Note: the PDK is modified. The flow below ran on IHP SG13G2 with a modified .lib file, in which the cells' delays, pin capacitances and power were randomly rescaled. The results are therefore not those of the original IHP SG13G2. The other PDK files (.lef, .gds, wire RC) are unchanged.

$ cat src/rtl/writeback_arbiter_pkg.sv
// Shared types and default widths for the register-file writeback path.
// The widths mirror the project-wide word/register sizes.
package writeback_arbiter_pkg;

    localparam int DEF_WORD_BITS     = 32;
    localparam int DEF_REG_ADDR_BITS = 5;
    localparam int DEF_NUM_OF_REG    = 1 << DEF_REG_ADDR_BITS;

    // Source of the write issued in the current cycle.
    typedef enum logic [1:0] {
        SEL_NONE = 2'd0,
        SEL_LOAD = 2'd1,
        SEL_ALU  = 2'd2
    } selKind_e;

endpackage

$ cat src/rtl/writeback_arbiter_wb_fifo.sv
// Small synchronous FIFO of {addr,val} ALU results. It also exposes per-slot
// valid/addr so the parent can check for writes still in flight.
module wb_fifo #(
    parameter int DEPTH = 4,
    parameter int AW    = 5,
    parameter int DW    = 32
) (
    input  logic                     clk,
    input  logic                     rst,
    input  logic                     pushEn,
    input  logic                     popEn,
    input  logic [AW-1:0]            pushAddr,
    input  logic [DW-1:0]            pushVal,
    output logic                     full,
    output logic                     empty,
    output logic [AW-1:0]            headAddr,
    output logic [DW-1:0]            headVal,
    output logic [DEPTH-1:0]         entryValid,
    output logic [DEPTH-1:0][AW-1:0] entryAddr
);
    localparam int PW = $clog2(DEPTH);
    localparam logic [PW:0] FULL_CNT = (PW+1)'(DEPTH);

    logic [AW-1:0] addrMem [DEPTH];
    logic [DW-1:0] valMem  [DEPTH];
    logic [PW-1:0] wrPtr;
    logic [PW-1:0] rdPtr;
    logic [PW:0]   count;
    logic          pushOk;

    assign full     = (count == FULL_CNT);
    assign empty    = (count == '0);
    assign pushOk   = pushEn & ~full;
    assign headAddr = addrMem[rdPtr];
    assign headVal  = valMem[rdPtr];

    always_ff @(posedge clk) begin
        if (!rst) begin
            wrPtr <= '0;
            rdPtr <= '0;
            count <= '0;
        end else begin
            if (pushOk) wrPtr <= wrPtr + PW'(1);
            if (popEn)  rdPtr <= rdPtr + PW'(1);
            count <= count + {{PW{1'b0}}, pushOk} - {{PW{1'b0}}, popEn};
        end
    end

    always_ff @(posedge clk) begin
        if (pushOk) begin
            addrMem[wrPtr] <= pushAddr;
            valMem[wrPtr]  <= pushVal;
        end
    end

    // A slot is live when its distance from the read pointer is below the occupancy.
    for (genvar gi = 0; gi < DEPTH; gi++) begin : gEntry
        logic [PW-1:0] offset;
        assign offset         = PW'(gi) - rdPtr;
        assign entryValid[gi] = ({1'b0, offset} < count);
        assign entryAddr[gi]  = addrMem[gi];
    end

endmodule

$ cat src/rtl/writeback_arbiter.sv
// Merges queued ALU results and load returns onto the register-file write port,
// with a starvation cap on loads and RAW pending flags for decode.
module writeback_arbiter
    import writeback_arbiter_pkg::*;
#(
    parameter int WORD_BITS     = DEF_WORD_BITS,
    parameter int REG_ADDR_BITS = DEF_REG_ADDR_BITS,
    parameter int FIFO_DEPTH    = 4,
    parameter int STARVE_LIMIT  = 3
) (
    input  logic                     clk,
    input  logic                     rst,
    input  logic                     iAluValid,
    output logic                     oAluReady,
    input  logic [REG_ADDR_BITS-1:0] iAluDstAddr,
    input  logic [WORD_BITS-1:0]     iAluVal,
    input  logic                     iLdValid,
    output logic                     oLdReady,
    input  logic [REG_ADDR_BITS-1:0] iLdDstAddr,
    input  logic [WORD_BITS-1:0]     iLdVal,
    output logic [REG_ADDR_BITS-1:0] oDstAddr,
    output logic [WORD_BITS-1:0]     oDstVal,
    output logic                     oDstValid,
    input  logic [REG_ADDR_BITS-1:0] iQry0Addr,
    input  logic [REG_ADDR_BITS-1:0] iQry1Addr,
    output logic                     oPend0,
    output logic                     oPend1
);
    localparam int SW = $clog2(STARVE_LIMIT + 1);
    localparam logic [SW-1:0] STARVE_MAX = SW'(STARVE_LIMIT);

    logic                                     fifoFull;
    logic                                     fifoEmpty;
    logic                                     pushEn;
    logic                                     popEn;
    logic [REG_ADDR_BITS-1:0]                 headAddr;
    logic [WORD_BITS-1:0]                     headVal;
    logic [FIFO_DEPTH-1:0]                    entryValid;
    logic [FIFO_DEPTH-1:0][REG_ADDR_BITS-1:0] entryAddr;
    logic [SW-1:0]                            starveCnt;
    logic                                     forceAlu;
    selKind_e                                 sel;
    logic [REG_ADDR_BITS-1:0]                 selAddr;
    logic [WORD_BITS-1:0]                     selVal;
    logic [1:0][REG_ADDR_BITS-1:0]            qryAddr;
    logic [1:0]                               pend;

    wb_fifo #(
        .DEPTH (FIFO_DEPTH),
        .AW    (REG_ADDR_BITS),
        .DW    (WORD_BITS)
    ) uFifo (
        .clk        (clk),
        .rst        (rst),
        .pushEn     (pushEn),
        .popEn      (popEn),
        .pushAddr   (iAluDstAddr),
        .pushVal    (iAluVal),
        .full       (fifoFull),
        .empty      (fifoEmpty),
        .headAddr   (headAddr),
        .headVal    (headVal),
        .entryValid (entryValid),
        .entryAddr  (entryAddr)
    );

    // Loads win unless they have already starved a non-empty ALU queue too long.
    always_comb begin
        forceAlu = (starveCnt == STARVE_MAX) && !fifoEmpty;
        sel      = SEL_NONE;
        selAddr  = iLdDstAddr;
        selVal   = iLdVal;
        if (!rst) begin
            sel = SEL_NONE;
        end else if (iLdValid && !forceAlu) begin
            sel = SEL_LOAD;
        end else if (!fifoEmpty) begin
            sel     = SEL_ALU;
            selAddr = headAddr;
            selVal  = headVal;
        end
    end

    assign oAluReady = rst & ~fifoFull;
    assign oLdReady  = rst & ~forceAlu;
    assign pushEn    = iAluValid & oAluReady;
    assign popEn     = (sel == SEL_ALU);

    always_ff @(posedge clk) begin
        if (!rst) begin
            starveCnt <= '0;
        end else if (popEn || fifoEmpty) begin
            starveCnt <= '0;
        end else if (sel == SEL_LOAD && starveCnt != STARVE_MAX) begin
            starveCnt <= starveCnt + SW'(1);
        end
    end

    // Writes to r0 are swallowed: they still consume their slot but never enable the port.
    always_ff @(posedge clk) begin
        if (!rst) begin
            oDstValid <= 1'b0;
            oDstAddr  <= '0;
            oDstVal   <= '0;
        end else begin
            oDstValid <= (sel != SEL_NONE) && (selAddr != '0);
            if (sel != SEL_NONE) begin
                oDstAddr <= selAddr;
                oDstVal  <= selVal;
            end
        end
    end

    assign qryAddr[0] = iQry0Addr;
    assign qryAddr[1] = iQry1Addr;

    for (genvar gi = 0; gi < 2; gi++) begin : gPend
        logic [FIFO_DEPTH-1:0] hit;
        for (genvar gj = 0; gj < FIFO_DEPTH; gj++) begin : gHit
            assign hit[gj] = entryValid[gj] && (entryAddr[gj] == qryAddr[gi]);
        end
        assign pend[gi] = (qryAddr[gi] != '0) &&
                          ((|hit) || (oDstValid && (oDstAddr == qryAddr[gi])));
    end

    assign oPend0 = pend[0];
    assign oPend1 = pend[1];

endmodule

$ cat config.mk
export PLATFORM = ihp-sg13g2
export DESIGN_NAME = writeback_arbiter
export DESIGN_NICKNAME = d
export VERILOG_FILES = /design/src/rtl/writeback_arbiter_pkg.sv /design/src/rtl/writeback_arbiter_wb_fifo.sv /design/src/rtl/writeback_arbiter.sv
export SDC_FILE = /design/constraint.sdc
export NUM_CORES = 1
export LEC_CHECK = 0
export ABC_AREA = 1
export BUFFER_PORTS_ARGS = -buffer_cell sg13g2_buf_2
export CORE_UTILIZATION = 25
export CTS_CLUSTER_DIAMETER = 100
export DETAILED_ROUTE_END_ITERATION = 10
export LIB_FILES = /design/modified/sg13g2_stdcell_typ_1p20V_25C.lib
export SYNTH_ARGS = -nofsm -noshare
export SYNTH_HDL_FRONTEND = slang
export SYNTH_SLANG_ARGS = --single-unit
$ cat constraint.sdc
create_clock -name clk -period 1.2 [get_ports clk]
set_clock_uncertainty 0.05 [all_clocks]
set_input_delay 0 -clock clk [delete_from_list [all_inputs] [get_ports clk]]
set_output_delay 0 -clock clk [all_outputs]
set_load 0.05 [all_outputs]
$ cat ihp-sg13g2_excerpts/config.mk
# Excerpt of ihp-sg13g2/config.mk
# A value set with ?= is a default, which the design's own settings replace.
export DONT_USE_CELLS += \
sg13g2_lgcp_1 \
sg13g2_sighold \
sg13g2_slgcp_1 \
sg13g2_dfrbp_2
export MIN_ROUTING_LAYER    ?= Metal2
export MAX_ROUTING_LAYER    ?= Metal5
$ cat ihp-sg13g2_excerpts/tech.lef
# Excerpt of ihp-sg13g2/lef/sg13g2_tech.lef
LAYER Metal2
  TYPE ROUTING ;
  DIRECTION VERTICAL ;
  PITCH 0.48 ;
  WIDTH 0.20 ;
END Metal2
LAYER Metal3
  TYPE ROUTING ;
  DIRECTION HORIZONTAL ;
  PITCH 0.42 ;
  WIDTH 0.20 ;
END Metal3
LAYER Metal4
  TYPE ROUTING ;
  DIRECTION VERTICAL ;
  PITCH 0.48 ;
  WIDTH 0.20 ;
END Metal4
LAYER Metal5
  TYPE ROUTING ;
  DIRECTION HORIZONTAL ;
  PITCH 0.42 ;
  WIDTH 0.20 ;
END Metal5
# Excerpt of ihp-sg13g2/lef/sg13g2_stdcell.lef
SITE CoreSite
  CLASS CORE ;
  SIZE 0.48 BY 3.78 ;
END CoreSite
$ cat ihp-sg13g2_excerpts/setRC.tcl
# Excerpt of ihp-sg13g2/setRC.tcl
# kohm/um and pF/um, for estimates until the routed wires are extracted.
set_layer_rc -layer Metal2 -resistance 2.53519E-03 -capacitance 1.69121E-04
set_layer_rc -layer Metal3 -resistance 1.54329E-03 -capacitance 1.82832E-04
set_layer_rc -layer Metal4 -resistance 6.31424E-04 -capacitance 1.66454E-04
set_layer_rc -layer Metal5 -resistance 6.84051E-04 -capacitance 8.57431E-05
set_wire_rc -signal -resistance 2.07259E-03 -capacitance 1.73072E-04
set_wire_rc -clock -resistance 2.48603E-03 -capacitance 1.44812E-04
$ cat ihp-sg13g2_excerpts/modified/cells.lib
/* modified .lib: these are not the original PDK's values */
/* An excerpt, not the whole library; the values are the modified ones that the flow read. Cells:
   for some kinds of gate, the type with the most instances after synthesis of run 1. Some cells of
   the worst setup path after layout of run 1 are included. Delay tables are given for some arcs of
   that path, cut to the rows and columns near its slews and loads. Where several tables fit an
   arc's edges, the slowest sets its delay; tables that set no delay on this path are left out. The
   other tables are samples, cut to their first index points. Everything else is left out. */
/* /design/modified/sg13g2_stdcell_typ_1p20V_25C.lib (modified) */
library (sg13g2_stdcell_typ_1p20V_25C) {
  delay_model : table_lookup;
  capacitive_load_unit (1,pf);
  leakage_power_unit : "1pW";
  time_unit : "1ns";
  voltage_unit : "1V";
  nom_voltage : 1.2;
  power_lut_template (POWER_7x7ds1) {
    variable_1 : input_transition_time;
    variable_2 : total_output_net_capacitance;
  }
  lu_table_template (TIMING_DELAY_7x7ds1) {
    variable_1 : input_net_transition;
    variable_2 : total_output_net_capacitance;
  }
  power_lut_template (passive_POWER_7x1ds1) {
    variable_1 : input_transition_time;
  }
  cell (sg13g2_a21oi_1) {
    area : 9.072;
    cell_leakage_power : 135.083;
    pin (Y) {
      direction : "output";
      function : "!((A1*A2)+B1)";
      timing () {
        related_pin : "B1";
        timing_sense : negative_unate;
        timing_type : combinational;
        when : "(A1 * !A2)";
        cell_fall (TIMING_DELAY_7x7ds1) {
          index_1 ("0.0186, 0.0966");
          index_2 ("0.001, 0.0234, 0.039");
          values ( \
            "0.0271585, 0.0907108, 0.133078", \
            "0.0537392, 0.147038, 0.193104" \
          );
        }
      }
    }
    pin (A1) {
      direction : "input";
      capacitance : 0.00262211;
    }
    pin (A2) {
      direction : "input";
      capacitance : 0.00265306;
    }
    pin (B1) {
      direction : "input";
      capacitance : 0.00250411;
    }
  }
  cell (sg13g2_buf_1) {
    area : 7.2576;
    cell_leakage_power : 130.174;
    pin (X) {
      direction : "output";
      function : "A";
    }
    pin (A) {
      direction : "input";
      capacitance : 0.00199178;
    }
  }
  cell (sg13g2_buf_2) {
    area : 9.072;
    pin (X) {
      direction : "output";
      function : "A";
      timing () {
        related_pin : "A";
        timing_sense : positive_unate;
        timing_type : combinational;
        cell_rise (TIMING_DELAY_7x7ds1) {
          index_1 ("0.0186, 0.0966, 0.174");
          index_2 ("0.001, 0.0468");
          values ( \
            "0.0532649, 0.119892", \
            "0.088833, 0.156487", \
            "0.111846, 0.180908" \
          );
        }
      }
    }
    pin (A) {
      direction : "input";
      capacitance : 0.00230495;
    }
  }
  cell (sg13g2_dfrbpq_1) {
    area : 48.9888;
    cell_leakage_power : 423.728;
    pin (Q) {
      direction : "output";
      function : "IQ";
    }
    pin (CLK) {
      direction : "input";
      capacitance : 0.00235423;
      internal_power () {
        rise_power (passive_POWER_7x1ds1) {
          index_1 ("0.0186, 0.0966");
          values ( \
            "0.0164597, 0.0158841" \
          );
        }
      }
    }
    pin (D) {
      direction : "input";
      capacitance : 0.00120668;
    }
    pin (RESET_B) {
      direction : "input";
      capacitance : 0.00432366;
    }
    ff (IQ,IQN) {
      clear : "RESET_B'";
      clocked_on : "CLK";
      next_state : "D";
    }
  }
  cell (sg13g2_dfrbpq_2) {
    area : 50.8032;
    pin (Q) {
      direction : "output";
      function : "IQ";
      timing () {
        related_pin : "CLK";
        timing_sense : non_unate;
        timing_type : rising_edge;
        cell_rise (TIMING_DELAY_7x7ds1) {
          index_1 ("0.0186, 0.0966");
          index_2 ("0.001, 0.0468");
          values ( \
            "0.194276, 0.277524", \
            "0.237832, 0.321071" \
          );
        }
      }
    }
    pin (CLK) {
      direction : "input";
      capacitance : 0.0023622;
    }
    pin (D) {
      direction : "input";
      capacitance : 0.00120979;
    }
    pin (RESET_B) {
      direction : "input";
      capacitance : 0.00436111;
    }
    ff (IQ,IQN) {
      clear : "RESET_B'";
      clocked_on : "CLK";
      next_state : "D";
    }
  }
  cell (sg13g2_inv_1) {
    area : 5.4432;
    cell_leakage_power : 90.0946;
    pin (Y) {
      direction : "output";
      function : "!(A)";
    }
    pin (A) {
      direction : "input";
      capacitance : 0.0030395;
    }
  }
  cell (sg13g2_inv_4) {
    area : 10.8864;
    pin (Y) {
      direction : "output";
      function : "!(A)";
      timing () {
        related_pin : "A";
        timing_sense : negative_unate;
        timing_type : combinational;
        cell_fall (TIMING_DELAY_7x7ds1) {
          index_1 ("0.0186, 0.0966, 0.174");
          index_2 ("0.001, 0.0936");
          values ( \
            "0.0237463, 0.105287", \
            "0.0466912, 0.171808", \
            "0.0583035, 0.221375" \
          );
        }
      }
    }
    pin (A) {
      direction : "input";
      capacitance : 0.0118944;
    }
  }
  cell (sg13g2_nand2_1) {
    area : 7.2576;
    cell_leakage_power : 60.9342;
    pin (Y) {
      direction : "output";
      function : "!(A*B)";
      internal_power () {
        related_pin : "B";
        rise_power (POWER_7x7ds1) {
          index_1 ("0.0186, 0.0966");
          index_2 ("0.001, 0.0234, 0.039");
          values ( \
            "0.00186061, 0.00200133, 0.00197779", \
            "0.0017151, 0.00187149, 0.00187645" \
          );
        }
      }
    }
    pin (A) {
      direction : "input";
      capacitance : 0.00271277;
    }
    pin (B) {
      direction : "input";
      capacitance : 0.00279943;
    }
  }
  cell (sg13g2_nand3_1) {
    area : 9.072;
    pin (Y) {
      direction : "output";
      function : "!(A*B*C)";
      timing () {
        related_pin : "A";
        timing_sense : negative_unate;
        timing_type : combinational;
        cell_rise (TIMING_DELAY_7x7ds1) {
          index_1 ("0.0186, 0.0966");
          index_2 ("0.001, 0.0234");
          values ( \
            "0.0253624, 0.0884933", \
            "0.0488013, 0.131044" \
          );
        }
      }
    }
    pin (A) {
      direction : "input";
      capacitance : 0.00270698;
    }
    pin (B) {
      direction : "input";
      capacitance : 0.00282892;
    }
    pin (C) {
      direction : "input";
      capacitance : 0.00280042;
    }
  }
  cell (sg13g2_nor2_1) {
    area : 7.2576;
    cell_leakage_power : 109.459;
    pin (Y) {
      direction : "output";
      function : "!(A+B)";
    }
    pin (A) {
      direction : "input";
      capacitance : 0.00282783;
    }
    pin (B) {
      direction : "input";
      capacitance : 0.00271473;
    }
  }
  cell (sg13g2_nor2_2) {
    area : 10.8864;
    pin (Y) {
      direction : "output";
      function : "!(A+B)";
      timing () {
        related_pin : "B";
        timing_sense : negative_unate;
        timing_type : combinational;
        cell_rise (TIMING_DELAY_7x7ds1) {
          index_1 ("0.0186, 0.0966");
          index_2 ("0.001, 0.0234, 0.039");
          values ( \
            "0.0403792, 0.129112, 0.188468", \
            "0.0670604, 0.173215, 0.233903" \
          );
        }
      }
    }
    pin (A) {
      direction : "input";
      capacitance : 0.00539709;
    }
    pin (B) {
      direction : "input";
      capacitance : 0.00521202;
    }
  }
  cell (sg13g2_o21ai_1) {
    area : 9.072;
    cell_leakage_power : 191.226;
    pin (Y) {
      direction : "output";
      function : "!((A1+A2)*B1)";
      timing () {
        related_pin : "A1";
        timing_sense : negative_unate;
        timing_type : combinational;
        cell_rise (TIMING_DELAY_7x7ds1) {
          index_1 ("0.0186, 0.0966, 0.174");
          index_2 ("0.001, 0.0234, 0.039");
          values ( \
            "0.0574837, 0.192319, 0.284646", \
            "0.0819995, 0.220188, 0.312758", \
            "0.0979402, 0.244038, 0.336947" \
          );
        }
      }
      internal_power () {
        related_pin : "B1";
        rise_power (POWER_7x7ds1) {
          index_1 ("0.0186, 0.0966, 0.174");
          index_2 ("0.001, 0.0234, 0.039");
          values ( \
            "0.00169162, 0.0022046, 0.00219698", \
            "0.00153842, 0.00196884, 0.00200777", \
            "0.00168653, 0.00182435, 0.00196055" \
          );
        }
      }
    }
    pin (A1) {
      direction : "input";
      capacitance : 0.00320297;
    }
    pin (A2) {
      direction : "input";
      capacitance : 0.00317357;
    }
    pin (B1) {
      direction : "input";
      capacitance : 0.00304915;
    }
  }
  cell (sg13g2_or2_1) {
    area : 9.072;
    cell_leakage_power : 143.619;
    pin (X) {
      direction : "output";
      function : "(A+B)";
      timing () {
        related_pin : "A";
        timing_sense : positive_unate;
        timing_type : combinational;
        cell_rise (TIMING_DELAY_7x7ds1) {
          index_1 ("0.0186, 0.0966");
          index_2 ("0.001, 0.0234");
          values ( \
            "0.0467844, 0.101543", \
            "0.0776302, 0.132823" \
          );
        }
      }
    }
    pin (A) {
      direction : "input";
      capacitance : 0.00274031;
    }
    pin (B) {
      direction : "input";
      capacitance : 0.0025498;
    }
  }
  cell (sg13g2_tiehi) {
    area : 7.2576;
    cell_leakage_power : 55.7435;
    pin (L_HI) {
      direction : "output";
      function : "1";
    }
  }
  cell (sg13g2_xor2_1) {
    area : 14.5152;
    cell_leakage_power : 162.639;
    pin (X) {
      direction : "output";
      function : "(A^B)";
      timing () {
        related_pin : "A";
        timing_sense : non_unate;
        timing_type : combinational;
        cell_rise (TIMING_DELAY_7x7ds1) {
          index_1 ("0.0186, 0.0966, 0.174");
          index_2 ("0.001, 0.0234");
          values ( \
            "0.0634243, 0.20592", \
            "0.0943268, 0.241668", \
            "0.113238, 0.27176" \
          );
        }
      }
    }
    pin (A) {
      direction : "input";
      capacitance : 0.00448131;
    }
    pin (B) {
      direction : "input";
      capacitance : 0.00400578;
    }
  }
}
Results with the modified .lib:
Cells and area after synthesis of run 1, for the excerpt's cell types:

Cells by type
* o21ai_1: number 341, area 3093.6 um^2
* dfrbpq_1: number 197, area 9650.8 um^2
* nand2_1: number 173, area 1255.6 um^2
* inv_1: number 122, area 664.1 um^2
* nor2_1: number 89, area 645.9 um^2
* a21oi_1: number 79, area 716.7 um^2
* buf_1: number 39, area 283.0 um^2
* xor2_1: number 27, area 391.9 um^2
* buf_2: number 24, area 217.7 um^2
* nand3_1: number 24, area 217.7 um^2
* nor2_2: number 3, area 32.7 um^2
* inv_4: number 1, area 10.9 um^2
* or2_1: number 1, area 9.1 um^2
* tiehi: number 1, area 7.3 um^2
* types not in the excerpt (10): number 89, area 1281.0 um^2
* total: number 1210, area 18477.8 um^2

Cell delays on the worst setup path of the routed design of run 1:

Extracted parasitics: loads include the wires, and delays are computed at the effective capacitance, not at the whole load.

* kind: register to register
* launch clock arrival: 0.3394 ns

Arc by arc
* dfrbpq_2: timing arc CLK to Q, edge in and out rise to rise, input wire delay 0.0000 ns, input slew 0.0255 ns, fanout 2, output load 0.0142 pF, cell delay 0.2220 ns
* buf_2: timing arc A to X, edge in and out rise to rise, input wire delay 0.0001 ns, input slew 0.0488 ns, fanout 2, output load 0.0238 pF, cell delay 0.1003 ns
* inv_4: timing arc A to Y, edge in and out rise to fall, input wire delay 0.0003 ns, input slew 0.0558 ns, fanout 2, output load 0.0053 pF, cell delay 0.0395 ns
* nand3_1: timing arc A to Y, edge in and out fall to rise, input wire delay 0.0000 ns, input slew 0.0243 ns, fanout 1, output load 0.0058 pF, cell delay 0.0408 ns
* nand2_2: timing arc A to Y, edge in and out rise to fall, input wire delay 0.0000 ns, input slew 0.0472 ns, fanout 2, output load 0.0101 pF, cell delay 0.0564 ns
* nor2b_2: timing arc A to Y, edge in and out fall to rise, input wire delay 0.0001 ns, input slew 0.0450 ns, fanout 3, output load 0.0145 pF, cell delay 0.1031 ns
* buf_2: timing arc A to X, edge in and out rise to rise, input wire delay 0.0002 ns, input slew 0.1016 ns, fanout 2, output load 0.0096 pF, cell delay 0.1030 ns
* nand2_2: timing arc A to Y, edge in and out rise to fall, input wire delay 0.0001 ns, input slew 0.0322 ns, fanout 2, output load 0.0092 pF, cell delay 0.0497 ns
* nor2_2: timing arc B to Y, edge in and out fall to rise, input wire delay 0.0001 ns, input slew 0.0452 ns, fanout 1, output load 0.0132 pF, cell delay 0.1008 ns
* inv_4: timing arc A to Y, edge in and out rise to fall, input wire delay 0.0001 ns, input slew 0.1019 ns, fanout 4, output load 0.0624 pF, cell delay 0.1312 ns
* buf_16: timing arc A to X, edge in and out fall to fall, input wire delay 0.0012 ns, input slew 0.1054 ns, fanout 6, output load 0.0706 pF, cell delay 0.1095 ns
* buf_1: timing arc A to X, edge in and out fall to fall, input wire delay 0.0004 ns, input slew 0.0294 ns, fanout 1, output load 0.0043 pF, cell delay 0.0620 ns
* nand2_1: timing arc A to Y, edge in and out fall to rise, input wire delay 0.0000 ns, input slew 0.0222 ns, fanout 1, output load 0.0030 pF, cell delay 0.0294 ns
* a21oi_1: timing arc B1 to Y, edge in and out rise to fall, input wire delay 0.0000 ns, input slew 0.0389 ns, fanout 1, output load 0.0050 pF, cell delay 0.0468 ns

* data arrival time: 1.5364 ns
* data required time: 1.3331 ns
* setup slack: -0.2033 ns

Results with the modified .lib:
==> results of run 1 <==
power breakdown:
part           switching [mW]  internal (mW)  total [mW]
sequential              0.905           17.5        18.4
clock                    1.84           6.24        8.09
combinational            3.45           4.21        7.65
total                    6.19           27.9        34.1
synth_stat cells, drive strengths merged:
cell type,number
nand2,179
nor2b,1
dfrbpq,197
nor4,2
xor2,27
tiehi,1
nand4,8
inv,126
xnor2,20
nor3,5
o21ai,341
a21oi,79
or2,1
nand2b,17
nor2,92
nand3,24
buf,90
flip-flops by register name, summed over array words and instances (netlist names), named ones only:
| register | cells |
|---|---|
| starveCnt | 2 |
| oDstAddr | 5 |
| uFifo.addrMem | 20 |
| uFifo.count | 3 |
| oDstVal | 32 |
| oDstValid | 1 |
| uFifo.rdPtr | 2 |
| uFifo.valMem | 128 |
| uFifo.wrPtr | 2 |
placed cells by master (no fill, tap or decap), drive strengths merged:
| cell | instances |
|---|---|
| buf | 391 |
| o21ai | 341 |
| tiehi | 197 |
| dfrbpq | 197 |
| nand2 | 179 |
| inv | 126 |
| nor2 | 92 |
| a21oi | 79 |
| dlygate4sd3 | 75 |
| xor2 | 27 |
| nand3 | 24 |
| xnor2 | 20 |
| nand2b | 17 |
| nand4 | 8 |
| nor3 | 5 |
| nor4 | 2 |
| or2 | 1 |
| nor2b | 1 |
worst register-to-register path, stage by stage (launching register included):
cell	delay (ps)
dfrbpq_2	220
buf_2	100
inv_4	40
nand3_1	40
nand2_2	60
nor2b_2	100
buf_2	100
nand2_2	50
nor2_2	100
inv_4	130
buf_16	110
buf_1	60
nand2_1	30
a21oi_1	50
kinds of logic after synthesis:
group | after synthesis | share of synthesized area
xor+xnor | 47 | 0.03692
compound gates | 420 | 0.2062
other cells | 1 | 0.0003928
simple gates | 329 | 0.1379
buf+inv | 216 | 0.09633
flops | 197 | 0.5223
final timing paths:
kind / startpoint / endpoint / slack [ps] / cells past startpoint
max: uFifo.count[1] / uFifo.wrPtr[1] / -200 / 13
min: iLdVal[17] / oDstVal[17] / 10 / 5
min reg2reg: uFifo.valMem[2][11] / uFifo.valMem[2][11] / 260 / 2
max reg2reg: uFifo.count[1] / uFifo.wrPtr[1] / -200 / 13
cell type report:
type,instances,area (sq um),area share
clock buffers,54,1550,0.05581
inverters,126,723.9,0.02607
multi-input cells,796,7503,0.2702
flip-flops and latches,197,9660,0.3479
repair buffers,412,6900,0.2485
tie cells,197,1430,0.05149
routing by layer:
layer	routed length, um	up-vias	global-route usage	part of all wire
Metal3	17960	189	0.09298	0.42
Metal4	1325	0	0.001579	0.031
Metal5	0	-	0	0
Metal2	23840	4238	0.1508	0.55
Metal1	-	5067	-	-
repair_timing:
action                     4_1_cts  5_1_grt
hold buffers                    75        0
hold endpoints to repair       193        0
setup buffers                   34        4
cloned                           0        0
setup endpoints to repair      181      198
pin swaps                       31       28
resized for setup              249       54
==> impl_metrics.ini, run 1 <==
[sta]
maxSlewViolCount = 0
fin_crit_ps = 1403
hold_viol_final = 0
worst_slack_ps = -203.3
drv_fanout = 1
slew_headroom = 0.9035
clock.fmax_mhz = 712.6
rsz0062_at_grt = true
setup_tns_ps = -25100
setup_viol = 192
min_period_over_period = 1.169
holdWs_ps = 11.49
tightestPinTransition_ps = 241.9

[routing]
finalWirelength_mm = 43.12
post_drt_wl_per_cell_um = 24.20
drtAntennaViolNets = 0
vias = 9494
drtIter0Drc = 485
dr.pass1.iters = 4
drc = 0
vias_per_cell = 5.328

[cts]
htree_levels = 5
path_clk_slew_ps = 30
cts_sinks = 197
clock_latency_ps = 340
cts_buffers = 49
clock_path_buffers = 3
cts_tree = built
clockRootBuffer = buf_8

[logic_synthesis]
ys_types = 24
yosys.area.top_type = dfrbpq_1
synth.cell_area_sq_mm = 0.01848
postSynthCellCount = 1210
syn_avg_cell_area_sq_um = 15.27
synth_top_area_share = 0.5223
ys_warn_count = 1
ys_seq_elements = 197
yosysSeqAreaShare = 0.5223
netlist_top_cells_area = dfrbpq_1 (52%), o21ai_1 (17%), nand2_1 (6.8%)

[placement]
place_area_sq_mm = 0.02212
place_hpwl_mm = 32.04
place.gp.congestion = 0.4735
post-place-cells = 1626
dpl_worst_slack_ps = -144.0
io_buffer_count = 129

[power_and_ir_drop]
finalPower_mw = 34.12
leakage_nw = 2986
p_per_area_mw_per_mm2 = 1229
vdd_drop_max_v = 0.04619

[final_layout]
fin_cells = 1782
fillerInstances = 4543
antennaDiodeCount = 0
fin_util = 0.3815
design_area_sq_mm = 0.02777
layout-drive-gt1-share = 0.2598
nNetsFinal = 1867
area_growth_pct = 50.27

[critical_path]
critical_path_class = reg -> reg
critPathMaxFanout = 6
endpoint_kind = flip-flop
crit_required_ps = 1330
cp_top_family = buffers and inverters
cpMaxStageDelayCell = dfrbpq_2
cp_data_arrival_time_ps = 1540
max_stage_delay_ps = 220
path_cells = buf_2 -> inv_4 -> nand3_1 -> nand2_2 -> nor2b_2 -> buf_2 -> nand2_2 -> nor2_2 -> inv_4 -> buf_16 -> buf_1 -> nand2_1 -> a21oi_1
critPathBufInv = 6
start_kind = flip-flop

[min_path]
min_path_type = in -> reg

[die]
core-area_sq_mm = 0.07278
die_h_um = 306.9
ioPinCount = 130
die-area_sq_mm = 0.09417
die_w_um = 306.9
row_count = 71
start_util = 0.2539
num_tap_cells = 0

[run_status]
violations = fanout limit, setup timing
status = finished with violations

[global_route]
grt.overflow.total = 0
grt_max_degree = 17
grt_pass1_wl_mm = 66.16
antenna_found_initial = 0
grt_use_total = 0.05992
grt_pass1_vias = 9918

[job]
cap_viol_max_count = 0
No activity file was read; power rests on OpenSTA's default activity.
==> run 2: changes to the inputs <==
--- a/config.mk
+++ b/config.mk
@@ -7,9 +7,11 @@
 export LEC_CHECK = 0
 export ABC_AREA = 1
 export BUFFER_PORTS_ARGS = -buffer_cell sg13g2_buf_2
+export CORE_ASPECT_RATIO = 0.7
 export CORE_UTILIZATION = 25
 export CTS_CLUSTER_DIAMETER = 100
 export DETAILED_ROUTE_END_ITERATION = 10
+export HOLD_SLACK_MARGIN = 0.08
 export LIB_FILES = /design/modified/sg13g2_stdcell_typ_1p20V_25C.lib
 export SYNTH_ARGS = -nofsm -noshare
 export SYNTH_HDL_FRONTEND = slang
Results with the modified .lib:
==> run 2 against run 1 <==
The run still ends with fanout limit, setup timing unresolved. Sequential cell count unchanged. Critical path depth decreased by 2. Clock power increased by 41%. Core utilization decreased by 1.1 points. Sequential share of layout area increased by 1.2 points. First-iteration DRC count decreased by 12%. Wire length increased by 0.69%. Via count decreased by 1.4%. Largest power group unchanged.
==> impl_metrics.ini, run 2 (synthesis results as in run 1) <==
[run_status]
status = finished with violations
violations = fanout limit, setup timing

[global_route]
grt_pass1_wl_mm = 65.96
grt.overflow.total = 0
grt_pass1_vias = 9693
grt_use_total = 0.05968
antenna_found_initial = 0
grt_max_degree = 17

[sta]
tightestPinTransition_ps = 240.7
setup_tns_ps = -16080
maxSlewViolCount = 0
slew_headroom = 0.9040
fin_crit_ps = 1379
hold_viol_final = 0
rsz0062_at_grt = true
setup_viol = 190
holdWs_ps = 180.4
drv_fanout = 1
worst_slack_ps = -179.5
min_period_over_period = 1.150
clock.fmax_mhz = 724.9

[job]
cap_viol_max_count = 0

[die]
die_h_um = 262.5
row_count = 59
die-area_sq_mm = 0.09447
die_w_um = 359.9
ioPinCount = 130
start_util = 0.2553
core-area_sq_mm = 0.07237
num_tap_cells = 0

[power_and_ir_drop]
cellInternalPower_mw = 30.80
pwr-share-seq = 0.492
finalPower_mw = 37.27
p_comb_frac = 0.201
clockPowerShare = 0.307
p_sw_frac = 0.1735
p_per_area_mw_per_mm2 = 1389
leakage_nw = 3005
power_switching_mw = 6.468
vdd_drop_max_v = 0.02102

[routing]
wl_metal4_um = 823
finalWirelength_mm = 43.42
wl_metal3_mm = 20.86
drc = 0
dr.pass1.iters = 4
vias_per_cell = 5.259
post_drt_wl_per_cell_um = 24.39
wirelength_metal2_mm = 21.71
vias = 9361
drtIter0Drc = 425
drtAntennaViolNets = 0

[cts]
clock_path_buffers = 3
clockRootBuffer = buf_16
cts_buffers = 49
cts_tree = built
cts_sinks = 197
path_clk_slew_ps = 20
clock_latency_ps = 270
htree_levels = 5

[critical_path]
endpoint = oPend0
crit_start = uFifo.count[0]
cpMaxStageDelayCell = dfrbpq_1
ff2ff_path_depth = 12
path_cells = buf_1 -> inv_2 -> buf_1 -> nand3_1 -> nand2_1 -> nand2_2 -> nand3_1 -> nor2_2 -> nor2_2 -> a21oi_2 -> buf_8
endpoint_kind = output pin
critPathMaxFanout = 3
r2r-start = uFifo.count[0]
r2r_slack_ps = -150
critical_path_class = reg -> out
start_kind = flip-flop
max_stage_delay_ps = 210
cp_data_arrival_time_ps = 1330
timing.rr.end = uFifo.valMem[3][13]
crit_required_ps = 1150

[final_layout]
regMostFlops = uFifo.valMem
final_cell_mix = o21ai_1 (341), tiehi (197), dfrbpq_1 (194)
largest_register_ffs = 128
fin_cells = 1780
nNetsFinal = 1865
antennaDiodeCount = 0
reg_top3 = uFifo.valMem x128, oDstVal x32, uFifo.addrMem x20
fillerInstances = 4496
layout_commonest_cell = o21ai_1
layout-drive-gt1-share = 0.2163
area_growth_pct = 45.21

[placement]
place_hpwl_mm = 32.99
place.gp.congestion = 0.5115
post-place-cells = 1625
dpl_worst_slack_ps = -133.7
io_buffer_count = 129

[min_path]
hold_path_depth = 6
min_path_type = in -> reg
## run 2: layer usage
layer | up-vias | GRT usage | share of wire
Metal5 | - | 0 | 0.00044
Metal4 | 6 | 0.001069 | 0.019
Metal3 | 178 | 0.1069 | 0.48
Metal2 | 4116 | 0.1325 | 0.50
Metal1 | 5061 | - | -
## run 2: power groups by stage
| stage | Sequential, mW | Clock [mW] | Combinational, mW |
|---|---|---|---|
| 4_1_cts | 18.3 | 11.5 | 7.09 |
| 2_1_floorplan | 18.5 | 0 | 3.41 |
| 5_1_grt | 18.5 | 11.8 | 8.14 |
| 3_3_place_gp | 18.4 | 0 | 6.21 |
| 6_report | 18.4 | 11.4 | 7.50 |
| 3_5_place_dp | 18.4 | 0 | 6.37 |
## run 2: how the worst min path moves through the flow
stage | start | end | slack, ps
2_1_floorplan | iLdValid | starveCnt[1] | 60
3_3_place_gp | iLdValid | starveCnt[1] | 160
3_5_place_dp | iLdValid | starveCnt[1] | 160
4_1_cts | iAluValid | uFifo.wrPtr[0] | 100
5_1_grt | iAluValid | uFifo.count[0] | 190
6_report | iAluValid | uFifo.wrPtr[0] | 180
## run 2: worst max-delay path, delay by kind of cell (launching register included)
family	cells	cell delay [ps]
buffers and inverters	4	310
AOI/OAI and AO/OA	1	110
DFF	1	210
and+or+nand+nor	6	440
## run 2: repair_timing
item	in CTS	in global routing
hold buffers	76	0
pin swaps	14	34
endpoints found under the setup margin	189	196
setup buffers	18	11
gates resized for setup	83	51
cloned	0	0
endpoints found under the hold margin	195	0
## run 2: cell type report
cell class / instances / area (sq um) / share of cell area
repair buffers: 410 / 5514 / 0.2055
clock buffers: 54 / 2268 / 0.08453
tie cells: 197 / 1430 / 0.05329
multi-input cells: 796 / 7250 / 0.2702
inverters: 126 / 713.1 / 0.02658
flip-flops and latches: 197 / 9656 / 0.3599
## run 2: per-stage QoR
stage | cell area (sq um) | utilization
after floorplan | 19910 | -
after global placement | 22300 | 0.3081
after detailed placement | 22300 | 0.3081
after CTS | 26480 | 0.3659
after global routing | 26830 | 0.3708
final | 26830 | 0.3708
